===== src/rtl/block_averager.sv =====
// block_averager: accumulates 2**LOG2_SAMPLES unsigned samples and emits
// their truncated mean (sum >> LOG2_SAMPLES) over a valid/ready handshake.
// A completed result is held in HOLD until the consumer takes it. No samples
// are accepted in HOLD, which gives one bubble cycle per block.
module block_averager #(
    parameter int N            = 8,
    parameter int LOG2_SAMPLES = 2
) (
    input  logic         clk,
    input  logic         rstN,
    input  logic         clear,
    input  logic         in_valid,
    output logic         in_ready,
    input  logic [N-1:0] in_data,
    output logic         out_valid,
    input  logic         out_ready,
    output logic [N-1:0] out_data
);

    localparam int K = LOG2_SAMPLES;
    localparam int SW = N + K;

    typedef enum logic {ACCUM = 1'b0, HOLD = 1'b1} state_t;

    state_t          state, nxt;
    logic [SW-1:0]   sum;
    logic [K-1:0]    count;
    logic [SW-1:0]   sum_next;
    logic            accept;
    logic            last;

    assign accept   = in_valid && in_ready;
    assign last     = (count == {K{1'b1}});
    // The sum is wide enough for a full block of maximum samples.
    assign sum_next = sum + {{K{1'b0}}, in_data};

    // State register.
    always_ff @(posedge clk or negedge rstN) begin
        if (!rstN) state <= ACCUM;
        else       state <= nxt;
    end

    // Next-state logic. clear overrides every other event.
    always_comb begin
        nxt = state;
        if (clear) begin
            nxt = ACCUM;
        end else begin
            case (state)
                ACCUM: if (accept && last) nxt = HOLD;
                HOLD:  if (out_ready)      nxt = ACCUM;
                default: nxt = ACCUM;
            endcase
        end
    end

    // Handshake outputs are decoded from the state.
    always_comb begin
        in_ready  = (state == ACCUM);
        out_valid = (state == HOLD);
    end

    // Datapath: accumulate samples, latch the mean on the last sample.
    // clear leaves out_data alone because it is ignored while out_valid is low.
    always_ff @(posedge clk or negedge rstN) begin
        if (!rstN) begin
            sum      <= '0;
            count    <= '0;
            out_data <= '0;
        end else if (clear) begin
            sum   <= '0;
            count <= '0;
        end else if (accept) begin
            if (last) begin
                out_data <= sum_next[SW-1:K];
                sum      <= '0;
                count    <= '0;
            end else begin
                sum   <= sum_next;
                count <= count + K'(1);
            end
        end
    end

endmodule


===== config.mk =====
export PLATFORM = asap7
export DESIGN_NAME = block_averager
export DESIGN_NICKNAME = d
export VERILOG_FILES = /design/src/rtl/block_averager.sv
export SDC_FILE = /design/constraint.sdc
export NUM_CORES = 1
export LEC_CHECK = 0
export ABC_AREA = 1
export BUFFER_PORTS_ARGS = -buffer_cell BUFx2_ASAP7_75t_R
export CAP_MARGIN = 15
export CELL_PAD_IN_SITES_DETAIL_PLACEMENT = 0
export CELL_PAD_IN_SITES_GLOBAL_PLACEMENT = 1
export CORE_ASPECT_RATIO = 1.5
export CORE_UTILIZATION = 46
export CORNER = BC
export CTS_BUF_LIST = BUFx4_ASAP7_75t_R BUFx8_ASAP7_75t_R
export CTS_CLUSTER_SIZE = 24
export DETAILED_ROUTE_END_ITERATION = 6
export PLACE_DENSITY_LB_ADDON = 0.1
export SYNTH_ARGS = -nofsm -noshare
export SYNTH_HDL_FRONTEND = slang
export SYNTH_SLANG_ARGS = --single-unit

===== constraint.sdc =====
# times in ps, capacitances in fF
create_clock -name clk -period 460 [get_ports clk]
set_clock_uncertainty 5 [all_clocks]
set_input_delay 46 -clock clk [delete_from_list [all_inputs] [get_ports clk]]
set_output_delay 46 -clock clk [all_outputs]
set_load 1 [all_outputs]

===== asap7_excerpts/config.mk =====
# From asap7/config.mk (excerpt)
# A value set with ?= is a default, which the design's own settings replace.
export DONT_USE_CELLS          = *x1p*_ASAP7* *xp*_ASAP7*
export DONT_USE_CELLS          += SDF* ICG*
export IO_PLACER_H             ?= M4
export IO_PLACER_V             ?= M5
export MIN_ROUTING_LAYER       ?= M2
export MIN_CLK_ROUTING_LAYER   ?= M4
export MAX_ROUTING_LAYER       ?= M7

===== asap7_excerpts/tech.lef =====
# From asap7/lef/asap7_tech_1x_201209.lef (excerpt)
LAYER M2
  TYPE ROUTING ;
  DIRECTION HORIZONTAL ;
  WIDTH 0.018 ;
  PITCH 0.045 0.036 ;
END M2
LAYER M3
  TYPE ROUTING ;
  DIRECTION VERTICAL ;
  PITCH 0.036 ;
  WIDTH 0.018 ;
END M3
LAYER M4
  TYPE ROUTING ;
  DIRECTION HORIZONTAL ;
  PITCH 0.048 ;
  WIDTH 0.024 ;
END M4
LAYER M5
  TYPE ROUTING ;
  DIRECTION VERTICAL ;
  PITCH 0.048 ;
  WIDTH 0.024 ;
END M5
LAYER M6
  TYPE ROUTING ;
  DIRECTION HORIZONTAL ;
  PITCH 0.064 ;
  WIDTH 0.032 ;
END M6
LAYER M7
  TYPE ROUTING ;
  DIRECTION VERTICAL ;
  PITCH 0.064 ;
  WIDTH 0.032 ;
  TYPE ROUTING ;
  DIRECTION VERTICAL ;
END M7
# From asap7/lef/asap7sc7p5t_28_R_1x_220121a.lef (excerpt)
SITE asap7sc7p5t
  CLASS CORE ;
  SIZE 0.054 BY 0.270 ;
END asap7sc7p5t

===== asap7_excerpts/setRC.tcl =====
# From asap7/setRC.tcl (excerpt)
# kohm/um and fF/um, for estimates until the routed wires are extracted.
set_layer_rc -layer M2 -resistance 4.62311E-02 -capacitance 1.84542E-01
set_layer_rc -layer M3 -resistance 3.63251E-02 -capacitance 1.53955E-01
set_layer_rc -layer M4 -resistance 2.03083E-02 -capacitance 1.89434E-01
set_layer_rc -layer M5 -resistance 1.93005E-02 -capacitance 1.71593E-01
set_layer_rc -layer M6 -resistance 1.18619E-02 -capacitance 1.76146E-01
set_layer_rc -layer M7 -resistance 1.25311E-02 -capacitance 1.47030E-01
set_wire_rc -signal -resistance 3.23151E-02 -capacitance 1.73323E-01
set_wire_rc -clock -resistance 5.13971E-02 -capacitance 1.44549E-01

===== asap7_excerpts/cells.lib =====
/* Excerpt of the cell library that the flow read, with its values unchanged. It holds, for a
   selection of cell families, the type with the most instances after synthesis of run 1. Some cells
   of the worst setup path after synthesis of run 1 are included. Some of that path's arcs have
   their delay table, in full. Where several tables fit an arc's edges, the slowest sets its delay;
   tables that set no delay on this path are left out. Units and nominal conditions, the same in
   each file, are given once. Everything else is left out. */
/* asap7/lib/NLDM/asap7sc7p5t_INVBUF_RVT_FF_nldm_220122.lib.gz */
library (asap7sc7p5t_INVBUF_RVT_FF_nldm_211120) {
  delay_model : table_lookup;
  capacitive_load_unit (1,ff);
  leakage_power_unit : "1pW";
  time_unit : "1ps";
  voltage_unit : "1V";
  nom_temperature : 0;
  nom_voltage : 0.77;
  operating_conditions (PVT_0P77V_0C) {
    process : 1;
    temperature : 0;
    voltage : 0.77;
  }
  cell (INVx1_ASAP7_75t_R) {
    area : 0.04374;
    leakage_power () {
      value : 32.6162;
    }
    pin (Y) {
      direction : output;
      function : "!A";
      max_capacitance : 46.08;
    }
    pin (A) {
      direction : input;
      capacitance : 0.683716;
    }
  }
}
/* asap7/lib/NLDM/asap7sc7p5t_SIMPLE_RVT_FF_nldm_211120.lib.gz */
library (asap7sc7p5t_SIMPLE_RVT_FF_nldm_250407) {
  lu_table_template (delay_template_7x7) {
    variable_1 : input_net_transition;
    variable_2 : total_output_net_capacitance;
  }
  cell (NOR2x1_ASAP7_75t_R) {
    area : 0.08748;
    cell_leakage_power : 45.8729;
    leakage_power () {
      value : 45.8729;
    }
    pin (Y) {
      direction : output;
      function : "(!A * !B)";
      max_capacitance : 46.08;
    }
    pin (A) {
      direction : input;
      capacitance : 1.08944;
    }
    pin (B) {
      direction : input;
      capacitance : 1.10419;
    }
  }
  cell (XOR2x1_ASAP7_75t_R) {
    area : 0.17496;
    pin (Y) {
      direction : output;
      function : "(A * !B) + (!A * B)";
      max_capacitance : 46.08;
      timing () {
        related_pin : "A";
        timing_sense : positive_unate;
        timing_type : combinational;
        when : "!B";
        cell_rise (delay_template_7x7) {
          index_1 ("5, 10, 20, 40, 80, 160, 320");
          index_2 ("0.72, 1.44, 2.88, 5.76, 11.52, 23.04, 46.08");
          values ( \
            "12.8193, 14.9016, 18.8182, 26.3286, 41.0561, 70.2832, 128.593", \
            "14.3299, 16.3972, 20.2987, 27.8126, 42.5608, 71.7998, 130.117", \
            "16.7442, 18.8103, 22.7048, 30.224, 44.9876, 74.2372, 132.553", \
            "19.9929, 22.0426, 25.8974, 33.4119, 48.1981, 77.4844, 135.848", \
            "24.1297, 26.1834, 30.0183, 37.4711, 52.2226, 81.5221, 139.896", \
            "29.0861, 31.2428, 35.0829, 42.4439, 57.0987, 86.3938, 144.768", \
            "34.3588, 36.7629, 40.7974, 48.0793, 62.5932, 91.7652, 150.042" \
          );
        }
      }
    }
    pin (A) {
      direction : input;
      capacitance : 1.70045;
    }
    pin (B) {
      direction : input;
      capacitance : 1.69692;
    }
  }
}
/* asap7/lib/NLDM/asap7sc7p5t_SEQ_RVT_FF_nldm_220123.lib */
library (asap7sc7p5t_SEQ_RVT_FF_nldm_220123) {
  lu_table_template (delay_template_7x7) {
    variable_1 : input_net_transition;
    variable_2 : total_output_net_capacitance;
  }
  cell (DFFASRHQNx1_ASAP7_75t_R) {
    area : 0.37908;
    leakage_power () {
      value : 190.671;
    }
    pin (QN) {
      direction : output;
      function : "IQN";
      max_capacitance : 46.08;
      timing () {
        related_pin : "CLK";
        timing_sense : non_unate;
        timing_type : rising_edge;
        cell_rise (delay_template_7x7) {
          index_1 ("5, 10, 20, 40, 80, 160, 320");
          index_2 ("0.72, 1.44, 2.88, 5.76, 11.52, 23.04, 46.08");
          values ( \
            "36.9439, 40.4758, 46.3054, 55.9834, 72.4464, 103.23, 163.707", \
            "38.459, 42.001, 47.8334, 57.5094, 74.0094, 104.727, 165.441", \
            "41.1668, 44.7092, 50.5411, 60.2201, 76.7139, 107.432, 168.159", \
            "45.1073, 48.6359, 54.4694, 64.1477, 80.6348, 111.372, 172.001", \
            "50.24, 53.786, 59.6159, 69.2883, 85.7843, 116.456, 177.253", \
            "56.9003, 60.432, 66.263, 75.9417, 92.3965, 123.158, 183.723", \
            "64.9872, 68.507, 74.3301, 83.9773, 100.474, 131.281, 191.669" \
          );
        }
      }
    }
    pin (CLK) {
      direction : input;
      capacitance : 0.503152;
    }
    pin (D) {
      direction : input;
      capacitance : 0.623429;
    }
    pin (RESETN) {
      direction : input;
      capacitance : 0.802909;
    }
    pin (SETN) {
      direction : input;
      capacitance : 1.16446;
    }
    ff (IQN,IQNN) {
      clear : "!SETN";
      clocked_on : "CLK";
      next_state : "!D";
      preset : "!RESETN";
    }
  }
}

### After elaboration in Yosys (flattened, before gate mapping)

Cells that the tools add are included.

* bits in registers: 21
* memory bits (writable): 0
* input port bits: 13
* ROM bits: 0
* latch bits: 0
* output and inout port bits: 10
* word-level logic and storage cells: 23
* memories: 0

* equal/unequal tests: 1
* add/sub/neg operators: 2
* shift operators: 0
* $mul: 0
* $lt $le $gt $ge: 0
* multiplexer cells: 10
* divide/modulo/power cells: 0
* bitwise operators: 2
* reductions and logical operators: 4

Operators by type and width (count)
* $mux W10: 3
* $add A10 B8 Y10: 1
* $mux W2: 3
* $mux W1: 3
* $reduce_and A3 Y1: 1
* $add A2 B1 Y2 const B: 1
* $eq A2 B2 Y1 const B: 1
* $logic_and A1 B1 Y1: 2
* $not A1 Y1: 2
* $pmux W1 S2: 1
* $reduce_bool A2 Y1: 1

### Logic depth before layout (Yosys ltp)

Gate-level depths: netlist of run 1.

* word-level depth: 6
* mapped depth: 9
* gate-level depth less buffers: 9

### Worst setup path before layout of run 1

Ideal clock, no wire load.

* path type: register to register
* start point: register sum[6]
* end point: register sum[8]
* setup slack: 284.0 ps
* arrival time: 155.4 ps
* clock period less this slack: 176.0 ps
* required time: 439.4 ps
* buffers on the path: 0
* setup time: 15.6 ps
* stages on the path, launching flop included: 7
* path through: DFFASRHQNx1 -> XOR2x1 -> NOR2x2 -> NAND2x2 -> OAI21x1 -> XOR2x2 -> OAI22x1

* word-level cells in the longest chain between the ends: 4

RTL lines
* start: declaration: RTL line 26 `logic [SW-1:0] sum;`
* start signal: assignment: RTL line 79 `sum <= sum_next;`
* $add A10 B8 Y10: RTL line 35 `assign sum_next = sum + {{K{1'b0}}, in_data};`
* $mux W10: RTL line 74 `if (last) begin`
* $mux W10: RTL line 73 `end else if (accept) begin`
* $mux W10: RTL line 70 `end else if (clear) begin`

Every way passes these cells. The select of a mux whose other input is x is not followed.
A chain may end at the register's enable or synchronous reset.

### Worst setup path after layout of run 1

* start point: register sum[6]
* end point: register out_data[7]

* word-level cells in the longest chain between the ends: 1

RTL lines
* $add A10 B8 Y10: RTL line 35
* end signal: assignment: RTL line 75 `out_data <= sum_next[SW-1:K];`
* end: declaration: RTL line 17 `output logic [N-1:0] out_data`

Every way passes these cells.

### The excerpt's cells in the synthesized netlist of run 1

Cells by type
* INVx1: count 30, area 1.312 sq um
* DFFASRHQNx1: count 21, area 7.961 sq um
* NOR2x1: count 20, area 1.750 sq um
* XOR2x1: count 1, area 0.175 sq um
* other types (24): count 87, area 9.827 sq um
* total: count 159, area 21.024 sq um

### Slew, load and delay along the worst setup path after synthesis of run 1

Ideal clock, no wire load.

* path type: register to register
* launch clock arrival: 0.0 ps

Arc by arc
* DFFASRHQNx1: arc CLK -> QN, transitions rise -> rise, input slew 0.0 ps, load capacitance 5.10 fF, cell delay 52.2 ps, arrival at the output 52.2 ps
* XOR2x1: arc A -> Y, transitions rise -> rise, input slew 40.1 ps, load capacitance 3.68 fF, cell delay 28.0 ps, arrival at the output 80.2 ps
* NOR2x2: arc A -> Y, transitions rise -> fall, input slew 31.4 ps, load capacitance 4.36 fF, cell delay 17.5 ps, arrival at the output 97.7 ps
* NAND2x2: arc A -> Y, transitions fall -> rise, input slew 20.2 ps, load capacitance 2.56 fF, cell delay 14.2 ps, arrival at the output 111.9 ps
* OAI21x1: arc A1 -> Y, transitions rise -> fall, input slew 15.7 ps, load capacitance 2.42 fF, cell delay 11.1 ps, arrival at the output 123.0 ps
* XOR2x2: arc A -> Y, transitions fall -> fall, input slew 16.8 ps, load capacitance 2.29 fF, cell delay 24.0 ps, arrival at the output 147.0 ps
* OAI22x1: arc A1 -> Y, transitions fall -> rise, input slew 11.1 ps, load capacitance 0.62 fF, cell delay 8.4 ps, arrival at the output 155.4 ps

* arrival time: 155.4 ps
* required time: 439.4 ps
* setup slack: 284.0 ps

==> impl_metrics.json, run 1 <==
{
  "rows": 30,
  "criticalPathCategory": "reg2reg",
  "instances_no_fill": 263,
  "remaining_drc_errors": 0,
  "antenna_cells": 0,
  "timing.rr.end": "out_data[7]$_DFFE_PN0P_",
  "hold_path.class": "in2async",
  "post_drt_wl_per_cell_um": 1.33,
  "place_hpwl_um": 294,
  "cts_hold_buf": 0,
  "die_h_um": 10.3,
  "crit_path_start_kind": "flop",
  "synth_area_per_cell_um2": 0.132,
  "cts_sinks": 21,
  "yosys.area.top_type": "DFFASRHQNx1",
  "cts_htree_levels": 1,
  "regArea_um2": 7.96,
  "status": "completed",
  "postCtsSetupRepairBufs": 0,
  "die_x_um": 7.52,
  "worstPathMaxFanout": 4,
  "dr_wl_m3_um": 204,
  "viasPerCell": 5.17,
  "rsz0062_at_grt": "false",
  "maxCapViolations": 0,
  "drv_slew": 0,
  "grt_pass1_vias": 1399,
  "r2r_slack_ps": 270,
  "peakVddDrop_mv": 4.09,
  "crit_required_ps": 480,
  "ios": 23,
  "r2r_start": "sum[6]$_DFFE_PN0P_",
  "core_area_um2": 44.2,
  "cts-root-buf": "BUFx4",
  "synth.area.top_cells": "DFFASRHQNx1 (38%), NOR2x1 (8.3%), XOR2x2 (7.6%)",
  "port_buffers": 22,
  "start_util": 0.476,
  "slew_headroom": 0.648,
  "pre_cts_ws_ps": 267,
  "cts_buffers": 3,
  "synth_top_area_share": 0.379,
  "setup_viol": 0,
  "grt_max_degree": 22,
  "grt_overflow_total": 0,
  "timing.setup.tns_ps": 0,
  "multiInputGateArea_um2": 11.3,
  "cts_tree": "done",
  "vias": 1361,
  "fin_crit_sh": 0.412,
  "place_congestion": 0.488,
  "grt_first_pass_wirelength_um": 610,
  "leakage_nw": 12.4,
  "seq_area_frac_synth": 0.379,
  "max_freq_ghz": 5.28,
  "cts-resized-gates": 0,
  "ys_ff_latch": 21,
  "clk_latency_ps": 39,
  "worst_setup_path_end_kind": "flop",
  "power_per_cell_area_nw_per_um2": 12800,
  "wl_m4_um": 18,
  "fillerInstances": 263,
  "worst_slack_ps": 270,
  "drtAntennaViolNets": 0,
  "synth_area_um2": 21.0,
  "synth_cell_types": 28,
  "grt.total_usage": 0.0589,
  "dieArea_um2": 77.3,
  "place_inst": 259,
  "min_period_ps": 190,
  "wl_um": 349,
  "worst_pin_slew_ps": 113,
  "layout-drive-gt1-share": 0.281,
  "critPathArrivalTime_ps": 210,
  "wl_m2_um": 115,
  "clk_pin_slew_ps": 16,
  "hold_violations": 0,
  "syn-instance-count": 159,
  "reg2reg_depth": 7,
  "firstDrtPassIters": 2,
  "drt_iter0_drc": 37,
  "clockBufferDepth": 2,
  "synth_warnings": 1,
  "area_delta_synth_final_pct": 21.2,
  "nNetsFinal": 217
}
[worst max-delay path by stage]
| stage | from | end | slack [ps] | cells after the start |
|---|---|---|---|---|
| 2_1_floorplan | sum[6]$_DFFE_PN0P_ | sum[8]$_DFFE_PN0P_ | 284 | 6 |
| 3_3_place_gp | in_valid | out_data[6]$_DFFE_PN0P_ | 270 | 5 |
| 3_5_place_dp | in_valid | out_data[5]$_DFFE_PN0P_ | 267 | 5 |
| 4_1_cts | sum[6]$_DFFE_PN0P_ | out_data[7]$_DFFE_PN0P_ | 269 | 7 |
| 5_1_grt | sum[1]$_DFFE_PN0P_ | out_data[7]$_DFFE_PN0P_ | 263 | 9 |
| 6_report | sum[6]$_DFFE_PN0P_ | out_data[7]$_DFFE_PN0P_ | 270 | 7 |
[flip-flops by register name, indices dropped and copies added, names as in the netlist]
register and flops:
out_data 8, sum 10, out_valid 1, count 2
[cell type report]
| type | count | area share |
|---|---|---|
| inverters | 34 | 0.0606 |
| repair buffers | 22 | 0.0629 |
| well taps | 60 | 0.0686 |
| multi-input cells | 101 | 0.443 |
| tie cells | 21 | 0.0360 |
| flip-flops and latches | 21 | 0.312 |
| clock buffers | 4 | 0.0160 |
[cell usage in the layout (no fill, tap or decap), types with 3 or more instances in the layout]
cell and n:
AND2x2 4, AOI21x1 10, DFFASRHQNx1 21, AO21x1 7, TIEHIx1 21, NOR2x2 3
NAND2x1 15, XOR2x2 10, INVx1 30, NOR2x1 20, BUFx2 22, INVx2 4
OAI22x1 3, BUFx4 4, OAI21x1 10
[synth_stat cells (all sizes together)]
cell       number
INV            34
OAI21          10
AOI22           1
OAI22           3
OR2             2
BUF             2
NAND2          16
AO22            3
NAND3           1
AND2            4
TIEHI           1
AO21            7
MAJ             2
AND3            2
DFFASRHQN      21
NOR2           23
XOR2           11
AOI21          10
AO32            2
XNOR2           2
OA21            2
[per-stage QoR]
stage | hold WS, ps | utilization | power, mW | instance area [um^2]
after floorplan | 24.1 | - | 0.253 | 21.9
after global placement | 34.9 | 0.568 | 0.285 | 25.1
after detailed placement | 35.6 | 0.568 | 0.287 | 25.1
after CTS | 10.9 | 0.577 | 0.328 | 25.5
after global routing | 12.0 | 0.577 | 0.338 | 25.5
final | 10.5 | 0.577 | 0.325 | 25.5
[cells by family (layout without fill, tap and decap cells)]
logic type	after synthesis	in the layout	synth area share
buffers and inverters	36	60	0.0818
xor gates and xnor gates	13	13	0.101
DFF	21	21	0.379
AOI/OAI and AO/OA	38	38	0.209
other	1	21	0.00208
and+or+nand+nor	48	48	0.216
adders and majority gates	2	2	0.0125
[power by group]
| part | switching [mW] | total (mW) | internal (mW) |
|---|---|---|---|
| Sequential | 0.0193 | 0.113 | 0.0941 |
| Clock | 0.0207 | 0.0415 | 0.0208 |
| Combinational | 0.0895 | 0.170 | 0.0806 |
| Total | 0.129 | 0.325 | 0.195 |
[metal layers]
metal  vias up  share of wire  track usage
M1         557              -            -
M2         736           0.33        0.112
M3          51           0.58        0.140
M4          17          0.052       0.0121
M5           0          0.029       0.0150
M6           0              0            0
M7           -              0            0
[critical path, stage by stage (launching register included)]
cell,delay (ps)
DFFASRHQNx1,58
XOR2x1,29
NOR2x2,19
NAND2x2,15
OAI21x1,12
NAND3x1,13
NAND2x1,13
AOI21x1,10
(Power assumes the default switching activity.)
==> inputs of run 2 (changes only) <==
Clock period 460 ps to 180 ps, I/O delays scaled along.
==> run 2 against run 1 <==
  * The flow now finishes with violations (negative setup slack)
  * Final area is 6.5% higher
  * Register-to-register slack worse by 270 ps
  * Utilization rose by 3.8 points
  * Hold slack lost 9.3 ps
  * Flip-flop and latch count did not move
  * Non-clock buffer count rose by 19
  * Maximum frequency up 4.0%
  * Power rose to 2.7 times the previous value
  * Sequential power increased to 2.5 times the previous value
  * Clock-buffer cell count decreased by 1
  * First-iteration DRC count decreased by 35%
  * Clock power is 140% higher
  * Critical endpoint is now sum[4]$_DFFE_PN0P_
  * Largest power group unchanged
==> impl_metrics.json, run 2 (same netlist as run 1, synthesis figures left out) <==
{
  "pwr-share-clk": 0.115,
  "fin_crit_sh": 1.01,
  "remaining_drc_errors": 0,
  "cts_tree": "done",
  "rsz0062_at_grt": "true",
  "final_cell_mix": "INVx1 (30), BUFx2 (27), DFFASRHQNx1 (21), TIEHIx1 (21), NOR2x1 (20)",
  "ios": 23,
  "antenna_cells": 0,
  "swShare": 0.397,
  "postLayoutCoreUtil": 0.615,
  "instances_no_fill": 282,
  "grt_first_pass_wirelength_um": 640,
  "top_register": "sum",
  "port_buffers": 22,
  "peakVddDrop_mv": 12.7,
  "max_freq_ghz": 5.48,
  "p_switching_mw": 0.342,
  "cts-root-buf": "BUFx4",
  "wl_um": 365,
  "place_inst": 266,
  "min_period_ps": 182,
  "power_per_cell_area_nw_per_um2": 31700,
  "combPwrFrac": 0.554,
  "post_drt_wl_per_cell_um": 1.29,
  "cp_cell_sequence": "XOR2x2, NOR2x2, NAND2x1, NAND2x1, XOR2x2, AO22x2",
  "layout-drive-gt1-share": 0.342,
  "cts_htree_levels": 1,
  "dr_wl_m3_um": 216,
  "crit_path_start_kind": "flop",
  "firstDrtPassIters": 2,
  "start_util": 0.476,
  "clockBufferDepth": 2,
  "slowest_stage": "DFFASRHQNx1",
  "rows": 30,
  "die_x_um": 7.52,
  "drv_slew": 0,
  "power.internal_mw": 0.520,
  "largest_register_ffs": 10,
  "critPathArrivalTime_ps": 205,
  "drtAntennaViolNets": 0,
  "worst_setup_path_end_kind": "flop",
  "grt.total_usage": 0.0624,
  "crit_required_ps": 203,
  "grt_pass1_vias": 1473,
  "area_delta_synth_final_pct": 29.1,
  "maxCapViolations": 0,
  "clk_pin_slew_ps": 18,
  "criticalPathCategory": "reg2reg",
  "vias": 1454,
  "viasPerCell": 5.16,
  "place_hpwl_um": 299,
  "status": "finished with violations",
  "place_congestion": 0.491,
  "violations": "negative setup slack",
  "clk_latency_ps": 39,
  "nNetsFinal": 236,
  "worst_pin_slew_ps": 70.3,
  "grt_overflow_total": 0,
  "hold_violations": 0,
  "slew_headroom": 0.780,
  "wl_m4_um": 20,
  "grt_max_degree": 22,
  "cts_sinks": 21,
  "slowest_delay_ps": 55,
  "p_seq_frac": 0.331,
  "drt_iter0_drc": 24,
  "wl_m2_um": 115,
  "hold_path.class": "in2reg",
  "die_h_um": 10.3,
  "setup_viol": 7,
  "leakage_nw": 14.2,
  "worstPathMaxFanout": 4,
  "worst_slack_ps": -2.32,
  "dieArea_um2": 77.3,
  "layout_commonest_cell": "INVx1",
  "cts_buffers": 3,
  "core_area_um2": 44.2,
  "reg_top3": "sum: 10 flops, out_data: 8 flops, count: 2 flops"
}
run 2: cell types whose count changed in the layout (fill, tap and decap cells not counted), sizes merged:
| cell | previous run | this run |
|---|---|---|
| BUF | 26 | 44 |
| INV | 34 | 35 |
run 2: power groups by stage:
stage	logic, mW	clock network (mW)	registers, mW
floorplan	0.356	0	0.289
global placement	0.454	0	0.290
detailed placement	0.457	0	0.292
CTS	0.482	0.101	0.286
global route	0.504	0.104	0.289
finish	0.477	0.0994	0.285
run 2: repair_timing:
action,CTS,global route
hold endpoints to repair,23,0
gates cloned,0,0
setup buffers,6,1
hold buffers,5,0
pin swaps,8,10
endpoints found under the setup margin,10,13
resized for setup,0,0
run 2: final timing paths:
check | from | endpoint | slack [ps] | depth (start not counted)
worst min register to register | count[1]$_DFFE_PN0P_ | count[1]$_DFFE_PN0P_ | 36 | 1
worst max-delay path | sum[3]$_DFFE_PN0P_ | sum[4]$_DFFE_PN0P_ | -2 | 6
worst max register to register | sum[3]$_DFFE_PN0P_ | sum[4]$_DFFE_PN0P_ | -2 | 6
max in group asynchronous | rstN | count[0]$_DFFE_PN0P_ | 151 | 3
worst min-delay path | in_valid | count[0]$_DFFE_PN0P_ | 1 | 3
min in group asynchronous | rstN | sum[5]$_DFFE_PN0P_ | 3 | 3
run 2: critical path: cells and delay by family, from the launching register on:
| family | cells | cell delay (ps) |
|---|---|---|
| xor+xnor | 2 | 62 |
| compound gates | 1 | 16 |
| simple gates | 3 | 32 |
| flops | 1 | 55 |
run 2: stage by stage:
stage	instance area (um^2)	TNS (ps)	hold slack, ps	total power, mW	setup slack [ps]
floorplan	21.9	0	-3.90	0.646	3.99
global placement	25.7	-8.23	24.2	0.744	-3.76
detailed placement	25.7	-15.6	24.9	0.749	-4.71
CTS	27.1	-17.9	0.146	0.869	-4.11
global route	27.1	-61.9	0.450	0.898	-7.09
finish	27.1	-7.82	1.16	0.862	-2.32
run 2: final cells by class:
type / instances / area, um^2
Tap cell: 60 / 1.75
Tie cell: 21 / 0.919
Sequential cell: 21 / 7.96
Fill cell: 274 / 17.0
Clock buffer: 3 / 0.306
Clock inverter: 1 / 0.0583
Inverter: 34 / 1.55
Multi-Input combinational cell: 101 / 11.3
Timing Repair Buffer: 41 / 3.31
run 2: per-layer routing:
| metal | GRT usage | part of all wire |
|---|---|---|
| M7 | 0 | 0 |
| M6 | 0 | 0 |
| M5 | 0.0208 | 0.033 |
| M4 | 0.0131 | 0.055 |
| M3 | 0.145 | 0.59 |
| M2 | 0.119 | 0.32 |
==> inputs of run 3 (changes only) <==
Settings changed: CELL_PAD_IN_SITES_DETAIL_PLACEMENT 0 to 1, CELL_PAD_IN_SITES_GLOBAL_PLACEMENT 1 to 2, CORE_UTILIZATION 46 to 39, CTS_CLUSTER_SIZE 24 to unset, PLACE_DENSITY_LB_ADDON 0.1 to 0.2.
==> run 3 against run 2 <==
  * The flow still finishes with violations (negative setup slack)
  * Clock power about the same
  * First-iteration DRC count decreased by 46%
  * Power increased by 1.7%
  * Die area increased by 14%
==> impl_metrics.json, run 3 (same netlist as run 1, synthesis figures left out) <==
{
  "place_congestion": 0.499,
  "drtAntennaViolNets": 0,
  "placed_area_um2": 26.1,
  "pwr-share-clk": 0.114,
  "start_util": 0.397,
  "top_register": "sum",
  "clockBufferDepth": 2,
  "min_period_ps": 183,
  "nNetsFinal": 240,
  "fin_crit_sh": 1.01,
  "grt_max_degree": 22,
  "maxCapViolations": 0,
  "final_cell_mix": "INVx1 (30), BUFx2 (28), DFFASRHQNx1 (21), TIEHIx1 (21), NOR2x1 (19)",
  "worst_slack_ps": -2.62,
  "dr_wl_m3_um": 261,
  "place_inst": 274,
  "status": "finished with violations",
  "p_seq_frac": 0.325,
  "crit_required_ps": 201,
  "wl_um": 422,
  "die_h_um": 11.0,
  "r2r_start": "sum[1]$_DFFE_PN0P_",
  "worst_setup_path_end_kind": "flop",
  "dieArea_um2": 87.9,
  "slew_headroom": 0.779,
  "timing.rr.end": "sum[7]$_DFFE_PN0P_",
  "worst_pin_slew_ps": 70.9,
  "max_freq_ghz": 5.48,
  "clk_latency_ps": 39,
  "reg2reg_depth": 8,
  "rows": 33,
  "criticalPathCategory": "reg2reg",
  "cp-startpoint": "sum[1]$_DFFE_PN0P_",
  "port_buffers": 22,
  "timing.hold.ws_ps": 0.884,
  "reg_top3": "sum: 10 flops, out_data: 8 flops, count: 2 flops",
  "violations": "negative setup slack",
  "grt_first_pass_wirelength_um": 699,
  "crit_end": "sum[7]$_DFFE_PN0P_",
  "combPwrFrac": 0.561,
  "instances_no_fill": 292,
  "firstDrtPassIters": 3,
  "clk_pin_slew_ps": 18,
  "rsz0062_at_grt": "true",
  "design_area_um2": 27.7,
  "drv_slew": 0,
  "drt_iter0_drc": 13,
  "critPathArrivalTime_ps": 204,
  "viasPerCell": 4.99,
  "peakVddDrop_mv": 4.30,
  "layout_commonest_cell": "INVx1",
  "die_x_um": 7.99,
  "wl_m2_um": 130,
  "vias": 1456,
  "swShare": 0.401,
  "wl_m4_um": 16,
  "layout-drive-gt1-share": 0.358,
  "area_delta_synth_final_pct": 31.6,
  "grt_overflow_total": 0,
  "hold_path.class": "in2reg",
  "hold_violations": 0,
  "remaining_drc_errors": 0,
  "p_switching_mw": 0.351,
  "cts_buffers": 3,
  "ios": 23,
  "post_drt_wl_per_cell_um": 1.45,
  "power.internal_mw": 0.525,
  "grt.total_usage": 0.0626,
  "antenna_cells": 0,
  "crit_path_start_kind": "flop",
  "worstPathMaxFanout": 4,
  "power_per_cell_area_nw_per_um2": 31700,
  "setup_viol": 6,
  "cts_htree_levels": 1,
  "r2r_slack_ps": -3,
  "grt_pass1_vias": 1549,
  "cts-root-buf": "BUFx4",
  "core_area_um2": 52.9,
  "leakage_nw": 14.4,
  "largest_register_ffs": 10,
  "cts_tree": "done",
  "cts_sinks": 21,
  "place_hpwl_um": 346
}
==> run 3: cell count changes in the layout (fill, tap and decap cells not counted) <==
cell | before | now
NOR2x2 | 3 | 4
BUFx6f | 2 | 1
BUFx2 | 27 | 28
NOR2x1 | 20 | 19
BUFx3 | 12 | 16
==> run 3: area by class of cell <==
class,instances,area [um^2]
Fill cell,412,25.3
Multi-Input combinational cell,101,11.4
Sequential cell,21,7.96
Timing Repair Buffer,45,3.59
Tap cell,66,1.92
Inverter,34,1.55
Tie cell,21,0.919
Clock buffer,3,0.306
Clock inverter,1,0.0583
==> run 3: power by group through the flow <==
| stage | Sequential, mW | Combinational (mW) | Clock, mW |
|---|---|---|---|
| 6_report | 0.285 | 0.492 | 0.100 |
| 5_1_grt | 0.289 | 0.515 | 0.107 |
| 4_1_cts | 0.286 | 0.485 | 0.103 |
| 3_5_place_dp | 0.291 | 0.466 | 0 |
| 3_3_place_gp | 0.289 | 0.462 | 0 |
| 2_1_floorplan | 0.289 | 0.356 | 0 |
==> run 3: timing repair <==
action / in CTS / in global routing
hold buffers: 6 / 0
pin swaps: 8 / 7
hold endpoints to repair: 24 / 0
resized for setup: 0 / 1
setup endpoints to repair: 6 / 13
setup buffers: 5 / 3
==> run 3: worst min-delay path by stage <==
stage / from / to / slack [ps] / cells after the start
final: clear / count[1]$_DFFE_PN0P_ / 0.9 / 4
after global routing: clear / count[1]$_DFFE_PN0P_ / 3 / 4
after CTS: clear / count[1]$_DFFE_PN0P_ / 0.2 / 4
after detailed placement: rstN / sum[6]$_DFFE_PN0P_ / 25 / 1
after global placement: rstN / sum[6]$_DFFE_PN0P_ / 24 / 1
after floorplan: rstN / count[0]$_DFFE_PN0P_ / -4 / 0
==> run 3: worst max-delay path, stage by stage (launching register included) <==
cell and delay (ps):
DFFASRHQNx1 54, BUFx3 21, NOR2x2 7, OAI21x1 10
OAI21x1 14, AOI21x1 12, OAI21x1 12, XOR2x2 24
OAI21x1 9
==> run 3: per-layer routing <==
layer	vias up	share of wire	GRT usage
M2	790	0.31	0.110
M1	603	-	-
M6	0	0	0
M5	0	0.033	0.0197
M3	46	0.62	0.159
M4	17	0.038	0.00967
M7	-	0	0
==> run 3: per-stage QoR <==
stage               utilization  power, mW  setup TNS [ps]  setup WS [ps]
finish                    0.523      0.877           -13.4          -2.62
global route              0.523      0.910           -72.0          -8.18
CTS                       0.517      0.875           -14.3          -2.80
detailed placement        0.493      0.757           -4.81          -2.30
global placement          0.493      0.750           -1.27          -1.27
floorplan                     -      0.646               0           3.99
